File: src/rtl/mux_arbiter_pkg.sv
// mux_arbiter_pkg: shared FSM state type and default parameters for mux_arbiter
package mux_arbiter_pkg;
    typedef enum logic {IDLE, GRANT} state_t;
    localparam int NREQ_DEF     = 2;
    localparam int W_DEF        = 8;
    localparam int MAX_HOLD_DEF = 4;
endpackage

File: src/rtl/mux_arbiter_rr_pick.sv
// rr_pick: combinational round-robin winner search starting at last+1
// Ports: req (requests), last (previous grantee) -> winner (index), any (some req high)
module rr_pick #(
    parameter int NREQ = 2
) (
    input  logic [NREQ-1:0]         req,
    input  logic [$clog2(NREQ)-1:0] last,
    output logic [$clog2(NREQ)-1:0] winner,
    output logic                    any
);
    localparam int SW = $clog2(NREQ);
    // Scan from farthest to nearest so the nearest asserted request after last wins.
    always_comb begin
        winner = '0;
        for (int i = NREQ; i >= 1; i--)
            if (req[(int'(last) + i) % NREQ]) winner = SW'((int'(last) + i) % NREQ);
    end
    assign any = |req;
endmodule

File: src/rtl/mux_arbiter.sv
// mux_arbiter: round-robin arbitrated output mux with registered grant and data
// Ports: clk, rst (async active-high), req[NREQ], din[NREQ*W] -> gnt[NREQ], sel, dout[W], dout_valid
// Build option: MUX_ARBITER_HOLD_LIMIT_EN caps a grant at MAX_HOLD beats while others are waiting.
module mux_arbiter import mux_arbiter_pkg::*; #(
    parameter int NREQ     = NREQ_DEF,
    parameter int W        = W_DEF,
    parameter int MAX_HOLD = MAX_HOLD_DEF
) (
    input  logic                    clk,
    input  logic                    rst,
    input  logic [NREQ-1:0]         req,
    input  logic [NREQ*W-1:0]       din,
    output logic [NREQ-1:0]         gnt,
    output logic [$clog2(NREQ)-1:0] sel,
    output logic [W-1:0]            dout,
    output logic                    dout_valid
);
    localparam int SW = $clog2(NREQ);
    state_t        state;
    logic [SW-1:0] last;
    logic [SW-1:0] winner;
    logic          any;
    rr_pick #(.NREQ(NREQ)) u_pick (
        .req    (req),
        .last   (last),
        .winner (winner),
        .any    (any)
    );
`ifdef MUX_ARBITER_HOLD_LIMIT_EN
    localparam int HW = $clog2(MAX_HOLD + 1);
    logic [HW-1:0] hold_cnt;
    logic          at_limit;
    // Once saturated the counter stays at or above the limit, so the next beat with a waiter releases.
    assign at_limit = (hold_cnt >= HW'(MAX_HOLD - 1)) && |(req & ~gnt);
`endif
    always_ff @(posedge clk or posedge rst) begin
        if (rst) begin
            state      <= IDLE;
            gnt        <= '0;
            sel        <= '0;
            dout       <= '0;
            dout_valid <= 1'b0;
            last       <= SW'(NREQ - 1);
`ifdef MUX_ARBITER_HOLD_LIMIT_EN
            hold_cnt   <= '0;
`endif
        end else if (state == IDLE) begin
            dout_valid <= 1'b0;
            gnt        <= any ? NREQ'(1) << winner : '0;
            if (any) begin
                state <= GRANT;
                sel   <= winner;
`ifdef MUX_ARBITER_HOLD_LIMIT_EN
                hold_cnt <= '0;
`endif
            end
        end else if (req[sel]) begin
            dout       <= din[int'(sel)*W +: W];
            dout_valid <= 1'b1;
`ifdef MUX_ARBITER_HOLD_LIMIT_EN
            if (hold_cnt != HW'(MAX_HOLD)) hold_cnt <= hold_cnt + HW'(1);
            if (at_limit) begin
                state <= IDLE;
                gnt   <= '0;
                last  <= sel;
            end
`endif
        end else begin
            state      <= IDLE;
            gnt        <= '0;
            dout_valid <= 1'b0;
            last       <= sel;
        end
    end
endmodule

File: config.mk
export PLATFORM = ihp-sg13g2
export DESIGN_NAME = mux_arbiter
export DESIGN_NICKNAME = d
export VERILOG_FILES = /design/src/rtl/mux_arbiter_pkg.sv /design/src/rtl/mux_arbiter_rr_pick.sv /design/src/rtl/mux_arbiter.sv
export SDC_FILE = /design/constraint.sdc
export NUM_CORES = 1
export LEC_CHECK = 0
export BUFFER_PORTS_ARGS = -buffer_cell sg13g2_buf_2
export CAP_MARGIN = 0
export CORE_AREA = 18 18 81 84
export DETAILED_ROUTE_END_ITERATION = 6
export DIE_AREA = 0 0 99 102
export GPL_ROUTABILITY_DRIVEN = 0
export GPL_TIMING_DRIVEN = 1
export PLACE_DENSITY_LB_ADDON = 0.08
export SLEW_MARGIN = 20
export SYNTH_ARGS = -nofsm -noshare
export SYNTH_HDL_FRONTEND = slang
export SYNTH_SLANG_ARGS = --single-unit
export TNS_END_PERCENT = 100
File: constraint.sdc
create_clock -name clk -period 1 [get_ports clk]
set_input_delay 0 -clock clk [delete_from_list [all_inputs] [get_ports clk]]
set_output_delay 0 -clock clk [all_outputs]
set_load 0.05 [all_outputs]
==> Yosys cells after proc, flatten, opt, wreduce, memory -nomap -nowiden <==
Cells that the tools add are included.
{ "totals": {"out_inout_bits": 12, "inputBits": 20, "wordCells": 39, "reg_bits": 14} }
{ "classes": {"shifts": 2, "muxes": 17, "n_eq_ne": 1, "magnitude_cmp": 3, "bitwise_logic": 4, "n_addsub": 2, "n_reduce_logical": 4} }
{ "op_table": {"columns": ["operator", "n"], "rows": [
  ["variable part select 16 x 5 -> 8 bit", 1],
  ["two-way mux 1 bit", 14],
  ["less-than comparator 2 x 3 -> 1 bit, second input constant", 2],
  ["two-way mux 2 bit", 3],
  ["AND reduction 2 bit", 3],
  ["adder 1 bit, second input constant", 2],
  ["AND 1 bit, first input constant", 2],
  ["less-than comparator 1 x 2 -> 1 bit, second input constant", 1],
  ["!= test 2 bit, second input constant", 1],
  ["NOT 1 bit", 2],
  ["OR reduction 2 bit", 1],
  ["left shift 1 x 1 -> 2 bit, first input constant", 1]
]} }

==> Logic depth before layout (Yosys ltp) <==
Gate-level depths: netlist of run 1.
{ "logic_depth": {"ltp_word": 10, "depth_mapped": 5, "depth_no_buf": 3} }

==> Cells and area by module <==
Synthesis of run 1 repeated with hierarchy kept, for this count alone.
{ "unflattened": {"hier_cells": 53, "area_unflattened_um2": 1235.6} }
{ "by_module_without_submodules": {"columns": ["module", "seq_area_each_um2", "n_inst", "cells_per_inst", "area_per_inst_um2"], "rows": [
  ["mux_arbiter", 685.8, 1, 50, 1212.0],
  ["rr_pick", 0.0, 1, 3, 23.6]
]} }

==> Worst setup path after synthesis of run 1 <==
No wires, ideal clock.
{ "synth_path": {"path_type": "register to register", "startpoint": "register sel", "endpoint": "register dout[0]", "path_stages_with_launch": 6, "n_path_buf": 2, "required_time_ns": 0.877, "setup_time_ns": 0.123, "arrival_time_ns": 0.877, "period_less_slack_ns": 1.001, "path_slack_ns": -0.001, "cell_sequence": "dfrbpq_1 -> buf_16 -> nand2_2 -> a21oi_2 -> buf_8 -> mux2_1"} }
{ "synth_between": {"elab_chain_len": 3, "word_cells_on_any_way": 4, "cone_classes": "shift (1); mux (2); reduce/logical (1)"} }
{ "synth_rtl": {"columns": ["element", "line_no", "rtl"], "rows": [
  ["start: declaration", "mux_arbiter.sv:14", "output logic [$clog2(NREQ)-1:0] sel,"],
  ["start signal: assignment", "mux_arbiter.sv:52", "sel <= winner;"],
  ["parallel branches: the longest is 3 deep, another holds variable part select 16 x 5 -> 8 bit", null, null],
  ["end signal: assignment", "mux_arbiter.sv:58", "dout <= din[int'(sel)*W +: W];"],
  ["end: declaration", "mux_arbiter.sv:15", "output logic [W-1:0] dout,"]
]} }
Parallel ways; which one is timed is not known. The select of a mux whose other input is x is not followed.
A chain may end at the register's enable or synchronous reset.

==> Worst setup path after layout of run 1 <==
{ "layout_path": {"startpoint": "register sel", "endpoint": "register dout[6]"} }
Same word-level chain as after synthesis.

==> summary.md, run 1 <==
| Metric | Value |
|---|---|
| Top library cells by usage in the layout, fill and taps aside | `buf_2 (35), dfrbpq_1 (13), mux2_2 (9)` |
| Sequential fraction of the synthesis area | `54.5%` |
| Die area | `0.0101 mm^2` |
| Residual DRC | `0` |
| Overflow after GRT | `0` |
| Reg-to-Reg End | `dout[6]` |
| Distinct cell type count of the synthesized netlist | `17` |
| Crit share post-route | `89.7%` |
| Origin of the worst min-delay path | `req[1]` |
| Setup Viol. Count Final | `0` |
| Count of inserted tapcells | `0` |
| Final core utilization | `between 30% and 40%` |
| Mapped Area | `0.00126 mm^2` |
| Core Region | `between 0.004 and 0.005 mm^2` |
| Cells taking the most area after synthesis | `dfrbpq_1 (54%), mux2_2 (14%), mux2_1 (10%)` |
| Starting density of the core | `a little under a third` |
| Average wire per cell in the routed design | `26.9 um` |
| Count of hold-fix buffers inserted at cts | `0` |
| Worst Path Max Fanout | `8` |
| Max-fanout violation count | `0` |
| Number of hold violations in the final report | `0` |
| Post-detailed-placement half-perimeter wirelength | `between 1500 and 2000 um` |
| Clock skew | `0.00260 ns` |
| Post-CTS setup-driven buffer insertion count | `0` |
| CTS tree | `built` |
| Violation count after the first detailed-routing iteration | `21` |
| Max_slew headroom | `91.1%` |
| Cell type contributing the most total cell area after synthesis | `dfrbpq_1` |
| Endpoint of the worst hold-timing path | `state` |
| Count of antenna-violating nets left after detailed routing | `0` |
| Synth Warn # | `1` |
| Clock-pin slew on the worst setup and hold paths | `0.08 ns` |
| Share of post-route cells with drive strength above 1 | `55.6%` |
| Detailed-route wire length | `about 2400 um` |
| H-tree levels | `1` |
| Max-slew violations | `0` |
| Largest net degree at the start of global routing | `9` |
| Detailed-routing iteration count for the pre-antenna-repair pass | `3` |
| Yosys reg bits | `14` |
| Die span in x | `about 99 um` |
| Insertion delay of the later-clocked pin in the worst-skew pair | `0.17 ns` |
| Worst reg2reg path startpoint | `sel` |
| Most common cell after layout, fill and taps aside | `buf_2` |
| Root buffer selected by CTS | `buf_2` |
| DR vias | `462` |
| Crit path from | `sel` |
| RSZ-0062 raised after global routing | `no` |
| Result of the run | `complete, no violations` |
| Number of max-cap violations | `0` |
| Vias in the first global route | `between 500 and 600` |
| Avg Vias per Cell | `between 5 and 6` |
| Peak supply drop | `8370 uV` |
| Total number of placement rows | `17` |
| Worst R2R Setup Slack | `between 0.1 and 0.15 ns` |
| Ant. Diodes | `0` |
| Sum Neg Setup Slack | `0 ns` |
| Cell area power density | `1560 mW/mm^2` |
| CTS sink count | `14` |
| Die Y-Extent | `102 um` |
| Post-cts gate resize count | `0` |
| Number of nets at the end of the flow | `approximately 110` |
| Highest clock rate | `1120 MHz` |
| # port buffers | `31` |
| Worst Hold Depth | `3` |
| Global-route total usage across every layer | `3.42%` |
| Classification of the worst-slack hold path | `input port to flip-flop` |
| Min cycle time layout | `0.897 ns` |
| Transition time at the pin with the least slew margin | `about 0.22 ns` |
| Data arrival time at the worst-slack endpoint | `0.97 ns` |
| Critical Path RT | `1.07 ns` |
| Antenna violations before repair | `0` |
| Num ports | `32` |
| Reg2Reg Depth | `3` |
| Setup CP Type | `flip-flop to flip-flop` |
| Crit path capture type | `flip-flop` |
| Mean Syn Cell Area | `23.8 um^2` |
| Area growth from synthesis to layout | `22.8%` |
| Global-route wire length before repair | `3560 um` |
| Top-area cell type share of the netlist area | `54.5%` |
| Post-synthesis cell count | `53` |
| Number of clock buffers inserted by TritonCTS | `3` |
| Syn_nets | `between 70 and 80` |
| Maximum root-to-sink buffer count | `2` |
| Leak pwr | `162 nW` |
| Overall power after layout | `2.42 mW` |
| CP startpoint kind | `flip-flop` |
[stage by stage]
| stage | setup slack (ns) | cells | instance area, um^2 | hold slack [ns] |
|---|---|---|---|---|
| detailed placement | 0.111 | 86 | 1510 | 0.218 |
| global placement | 0.126 | 86 | 1510 | 0.204 |
| finish | 0.103 | 90 | 1550 | 0.0179 |
| CTS | 0.0905 | 90 | 1550 | 0.00505 |
| floorplan | 0.115 | 53 | 1260 | 0.0969 |
| global route | 0.0334 | 90 | 1550 | 0.00682 |
[worst max-delay path: stages (launching register included)]
cell	delay (ns)
dfrbpq_2	0.23
buf_1	0.22
mux2_2	0.23
mux2_1	0.12
[cell type report]
cell class                      count  area [um^2]
Fill cell                         259         2460
Sequential cell                    14          688
Multi-Input combinational cell     32          472
Timing Repair Buffer               35          319
Clock buffer                        4         34.5
Inverter                            5         32.7
[flip-flops by register name, summed over array words and instances, names as in the netlist]
register and flops:
state 1, sel 1, gnt 2, dout 8, last 1, dout_valid 1
[cell families after synthesis]
logic type | count (synthesis) | synth area share [%]
muxes | 16 | 24.4
DFF | 14 | 54.5
AOI/OAI and AO/OA | 10 | 8.35
buffers and inverters | 7 | 8.07
and+or+nand+nor | 6 | 4.76
[report_power, final]
| group | internal [mW] | switching, mW | total [mW] |
|---|---|---|---|
| Clock | 0.0716 | 0.112 | 0.184 |
| Combinational | 0.449 | 0.595 | 1.04 |
| Sequential | 1.09 | 0.0946 | 1.19 |
| Total | 1.61 | 0.802 | 2.42 |
[cells in the mapped netlist, drive strengths merged]
| library cell | count |
|---|---|
| a21o | 2 |
| a21oi | 4 |
| a22oi | 1 |
| buf | 2 |
| dfrbpq | 14 |
| inv | 5 |
| mux2 | 16 |
| nand2 | 2 |
| nand2b | 3 |
| nor2b | 1 |
| o21ai | 3 |
[how the worst max path moves through the flow]
| stage | to | cells past startpoint |
|---|---|---|
| floorplan | dout[0] | 5 |
| global placement | dout[5] | 3 |
| detailed placement | dout[6] | 3 |
| CTS | dout[6] | 3 |
| global route | dout[6] | 3 |
| finish | dout[6] | 3 |
[metal layers]
metal	routed length, um	vias to the layer above	global-route usage (%)	part of all wire, %
Metal5	0	-	0	0
Metal4	0	0	0	0
Metal3	1170	0	5.83	49
Metal2	1240	194	8.04	51
Metal1	-	268	-	-
(Power assumes the default switching activity.)
==> inputs of run 2 (changes only) <==
==> constraint.sdc (replaced) <==
create_clock -name clk -period 1 [get_ports clk]
set_input_delay 0 -clock clk [delete_from_list [all_inputs] [get_ports clk]]
set_output_delay 0 -clock clk [all_outputs]
set_load 0.02 [all_outputs]
==> summary.md, run 2 (synthesis gave the netlist of run 1 again) <==
| Metric | Value |
|---|---|
| Placed instance area | `0.00154 mm^2` |
| Insertion delay of the later-clocked pin in the worst-skew pair | `0.18 ns` |
| Max-slew violations | `0` |
| Maximum root-to-sink buffer count | `2` |
| Worst reg2reg path startpoint | `sel` |
| Crit share post-route | `92.0%` |
| Avg Vias per Cell | `5.36` |
| Starting density of the core | `a little under a third` |
| Area growth from synthesis to layout | `25.6%` |
| Overflow after GRT | `0` |
| Post-cts gate resize count | `0` |
| Setup CP Type | `flip-flop to flip-flop` |
| Internal power of the cells | `1.63 mW` |
| Vias in the first global route | `535` |
| Post-detailed-placement half-perimeter wirelength | `2060 um` |
| Classification of the worst-slack hold path | `input port to flip-flop` |
| Number of nets at the end of the flow | `114` |
| Metal2 layer usage reported by global route | `8.84%` |
| Net switching power of the design | `569 uW` |
| Min cycle time layout | `0.920 ns` |
| Critical Path RT | `1.07 ns` |
| Average wire per cell in the routed design | `26.9 um` |
| Critical path cell sequence | `nand2b_2 > a21oi_2 > buf_1 > mux2_1` |
| Worst Hold Depth | `3` |
| Result of the run | `complete, no violations` |
| Num ports | `32` |
| Worst slack on hold paths | `approximately 0.032 ns` |
| Final core utilization | `39.5%` |
| Worst R2R Setup Slack | `0.08 ns` |
| Max-fanout violation count | `0` |
| Global-route Metal3 utilization | `5.54%` |
| Reg-to-Reg End | `dout[1]` |
| Sequential share of power | `54.2%` |
| Origin of the worst min-delay path | `req[0]` |
| Global-route wire length before repair | `3640 um` |
| Total buffers and inverters traversed by the critical path | `1` |
| Grt Metal4 use | `0%` |
| Fraction of power spent switching nets | `25.9%` |
| Data arrival time at the worst-slack endpoint | `0.99 ns` |
| RSZ-0062 raised after global routing | `no` |
| Largest registers ranked by flip-flop count | `dout x8, gnt x2` |
| H-tree levels | `1` |
| Setup Viol. Count Final | `0` |
| Endpoint of the worst hold-timing path | `state` |
| Reg2Reg Depth | `4` |
| Fillers | `259` |
| Kind of cell with the highest combined delay on the critical path | `flip-flops` |
| Share of post-route cells with drive strength above 1 | `between 50% and 60%` |
| DR vias | `~500` |
| Ant. Diodes | `0` |
| Detailed-routing iteration count for the pre-antenna-repair pass | `3` |
| Sum Neg Setup Slack | `0 ns` |
| Transition time at the pin with the least slew margin | `0.219 ns` |
| Die span in x | `99 um` |
| Number of clock buffers inserted by TritonCTS | `3` |
| Root buffer selected by CTS | `buf_2` |
| Core Region | `0.00401 mm^2` |
| Count of antenna-violating nets left after detailed routing | `0` |
| Violation count after the first detailed-routing iteration | `16` |
| Global-route total usage across every layer | `3.51%` |
| Comb pwr share | `37.9%` |
| Clk network pwr share | `around 7.9%` |
| Clock skew | `0.00147 ns` |
| CTS sink count | `14` |
| Die Y-Extent | `102 um` |
| Delay of the slowest critical-path stage | `0.25 ns` |
| Cell area power density | `roughly 1400 mW/mm^2` |
| CTS tree | `built` |
| Leak pwr | `between 150 and 200 nW` |
| Number of hold violations in the final report | `0` |
| Antenna violations before repair | `0` |
| Die area | `roughly 0.010 mm^2` |
| Cell count after placement | `88` |
| Clock-pin slew on the worst setup and hold paths | `0.08 ns` |
| Slowest CP cell | `dfrbpq_1` |
| Top register by number of flip-flops | `dout` |
| Peak supply drop | `9160 uV` |
| Top library cells by usage in the layout, fill and taps aside | `buf_2 (34), dfrbpq_1 (14), mux2_2 (9)` |
| Detailed-route wire length | `2480 um` |
| Largest net degree at the start of global routing | `9` |
| Max_slew headroom | `91.2%` |
| # port buffers | `31` |
| Number of flip-flops in the largest register | `8` |
| Most common cell after layout, fill and taps aside | `buf_2` |
| Post-route cell area | `0.00158 mm^2` |
| Worst Path Max Fanout | `7` |
| Residual DRC | `0` |
| Total number of placement rows | `17` |
| Number of max-cap violations | `0` |
| CP startpoint kind | `flip-flop` |
| Most Crowded Layer GR | `Metal2` |
| Highest clock rate | `approximately 1100 MHz` |
| Post-route non-filler standard cell count | `92` |
| Crit path capture type | `flip-flop` |
| Count of inserted tapcells | `0` |
## run 2: worst register-to-register path, stage by stage (launching register included)
cell      delay [ns]
dfrbpq_1        0.25
nand2b_2        0.14
a21oi_2         0.14
buf_1           0.12
mux2_1          0.16
## run 2: metal layers
metal   part of all wire (%)  wire (um)  vias up
Metal5                     0          0        -
Metal4                   1.1         28        0
Metal3                    42       1050        6
Metal2                    57       1400      216
Metal1                     -          -      271
## run 2: worst max path at each step
stage,startpoint,to,slack (ns),cells after the start
2_1_floorplan,sel,dout[0],0.11,5
3_3_place_gp,sel,dout[1],0.13,4
3_5_place_dp,sel,dout[0],0.09,4
4_1_cts,sel,dout[0],0.06,4
5_1_grt,sel,dout[0],0.02,4
6_report,sel,dout[1],0.08,4
## run 2: area by class of cell
cell class              instances  area, um^2  share of cell area, %
flip-flops and latches         14         686                   43.3
multi-input cells              32         472                   29.8
repair buffers                 38         365                   23.1
inverters                       5        32.7                   2.06
clock buffers                   3        27.2                   1.72
## run 2: through the flow
step	setup slack [ns]	power [mW]
floorplan	0.115	1.84
finish	0.0803	2.20
global route	0.0248	2.31
detailed placement	0.0946	2.06
CTS	0.0638	2.24
global placement	0.132	2.06
## run 2: power by group through the flow
stage	Sequential [mW]	Clock (mW)	Combinational (mW)
floorplan	1.32	0	0.526
global placement	1.21	0	0.856
detailed placement	1.22	0	0.848
CTS	1.20	0.186	0.852
global route	1.22	0.202	0.895
finish	1.19	0.173	0.832
## run 2: repair_timing
| item | in CTS | in global routing |
|---|---|---|
| hold buffers | 1 | 0 |
| setup buffers | 0 | 0 |
| setup endpoints to repair | 0 | 0 |
| endpoints found under the hold margin | 1 | 0 |
==> inputs of run 3 (changes only) <==
Clock period 1 ns to 0.9 ns, I/O delays scaled along.
==> summary.md, run 3 (synthesis gave the netlist of run 1 again) <==
| Metric | Value |
|---|---|
| Max-slew violations | `0` |
| Worst Path Max Fanout | `4` |
| Violation count after the first detailed-routing iteration | `12` |
| Metal2 Wirelength | `1340 um` |
| Share of post-route cells with drive strength above 1 | `56.7%` |
| Area growth from synthesis to layout | `24.8%` |
| Avg Vias per Cell | `5.17` |
| Count of inserted tapcells | `0` |
| Levels on crit path | `4` |
| Overflow after GRT | `0` |
| H-tree levels | `1` |
| Clock skew | `0.00407 ns` |
| Setup Viol. Count Final | `0` |
| Overall power after layout | `2.44 mW` |
| Largest net degree at the start of global routing | `9` |
| Transition time at the pin with the least slew margin | `a little under 0.2 ns` |
| Root buffer selected by CTS | `buf_2` |
| Top library cells by usage in the layout, fill and taps aside | `buf_2 (36), dfrbpq_1 (14), mux2_2 (9)` |
| Post-route cell area | `0.00157 mm^2` |
| Slowest CP cell | `dfrbpq_1` |
| Num ports | `32` |
| Core Region | `0.00401 mm^2` |
| Max_slew headroom | `92.1%` |
| Starting density of the core | `31.4%` |
| Insertion delay of the later-clocked pin in the worst-skew pair | `0.17 ns` |
| DR vias | `465` |
| Global-route total usage across every layer | `under 10%` |
| Total number of placement rows | `17` |
| Total buffers and inverters traversed by the critical path | `1` |
| CP startpoint kind | `flip-flop` |
| Cell count after placement | `a little under 90` |
| Global-route wire length before repair | `3690 um` |
| CTS sink count | `14` |
| Die area | `0.0101 mm^2` |
| Result of the run | `complete, no violations` |
| Crit path capture type | `flip-flop` |
| Number of hold violations in the final report | `0` |
| Critical Path RT | `about 0.96 ns` |
| Count of antenna-violating nets left after detailed routing | `0` |
| Antenna violations before repair | `0` |
| Peak supply drop | `5610 uV` |
| Post-route non-filler standard cell count | `90` |
| # port buffers | `31` |
| Crit share post-route | `91.3%` |
| Detailed-routing iteration count for the pre-antenna-repair pass | `3` |
| Highest clock rate | `1220 MHz` |
| Worst Hold Depth | `3` |
| Classification of the worst-slack hold path | `input port to flip-flop` |
| Average wire per cell in the routed design | `approximately 26 um` |
| Detailed-routed wire length on Metal4 | `roughly 18 um` |
| Number of clock buffers inserted by TritonCTS | `3` |
| Min cycle time layout | `around 0.8 ns` |
| Die span in x | `~100 um` |
| Maximum root-to-sink buffer count | `2` |
| Most common cell after layout, fill and taps aside | `buf_2` |
| Delay of the slowest critical-path stage | `0.21 ns` |
| Detailed-route wire length | `about 2400 um` |
| Clock-pin slew on the worst setup and hold paths | `0.08 ns` |
| CTS tree | `built` |
| Leak pwr | `160 nW` |
| Vias in the first global route | `around 550` |
| Placed instance area | `approximately 0.0015 mm^2` |
| Amount of wire on Metal3 after detailed routing | `1010 um` |
| Kind of cell with the highest combined delay on the critical path | `flip-flops` |
| Setup CP Type | `flip-flop to flip-flop` |
| Die Y-Extent | `102 um` |
| Largest registers ranked by flip-flop count | `dout x8, gnt x2` |
| Number of flip-flops in the largest register | `8` |
| Ant. Diodes | `0` |
| Critical path cell sequence | `nand2b_2 > a21oi_2 > buf_2 > mux2_1` |
| Data arrival time at the worst-slack endpoint | `0.89 ns` |
| Sum Neg Setup Slack | `0 ns` |
| Post-detailed-placement half-perimeter wirelength | `2000 um` |
| Residual DRC | `0` |
| Top layer in use | `Metal4` |
| Number of max-cap violations | `0` |
| Top register by number of flip-flops | `dout` |
| Max-fanout violation count | `0` |
| Worst slack on hold paths | `0.0235 ns` |
| Post-CTS setup-driven buffer insertion count | `0` |
| RSZ-0062 raised after global routing | `no` |
| Number of nets at the end of the flow | `between 100 and 150` |
| Cell area power density | `1550 mW/mm^2` |
| Reg2Reg Depth | `4` |
-- run 3: cell count changes in the layout (fill, tap and decap cells not counted) --
cell,change
buf_1,-3
buf_2,+2
buf_4,-1
buf_8,+1
dlygate4sd3_1,-1
-- run 3: worst reg2reg max path, stage delays in order, from the launching register on --
cell	delay, ns
dfrbpq_1	0.21
nand2b_2	0.11
a21oi_2	0.11
buf_2	0.12
mux2_1	0.15
-- run 3: through the flow --
step	setup slack [ns]	util, %
after CTS	0.0446	39.1
final	0.0786	39.2
after detailed placement	0.0650	38.4
after global routing	0.0217	39.2
after floorplan	0.0146	-
after global placement	0.0804	38.4
-- run 3: path summary, 6_finish.rpt --
path	from	to	slack (ns)
min in group asynchronous	rst	last	0.19
hold / removal	req[1]	state	0.02
setup / recovery	sel	dout[1]	0.08
setup reg to reg	sel	dout[1]	0.08
max in group asynchronous	rst	sel	0.59
hold reg to reg	gnt[0]	gnt[0]	0.32
-- run 3: per-layer routing --
layer | global-route usage, % | vias up
Metal1 | - | 267
Metal2 | 9.03 | 194
Metal3 | 5.31 | 4
Metal4 | 0 | 0
Metal5 | 0 | -
-- run 3: area by class of cell --
class / count / area, um^2
Inverter: 5 / 32.7
Clock buffer: 3 / 27.2
Fill cell: 265 / 2440
Sequential cell: 14 / 686
Multi-Input combinational cell: 32 / 472
Timing Repair Buffer: 36 / 354
-- run 3: repair_timing --
item,4_1_cts,5_1_grt
hold buffers,0,0
resized for setup,0,2
endpoints found under the setup margin,0,2
-- run 3: report_power, final --
part           switching, mW  internal (mW)
combinational          0.409          0.531
clock                  0.118         0.0672
sequential             0.102           1.21
total                  0.629           1.81
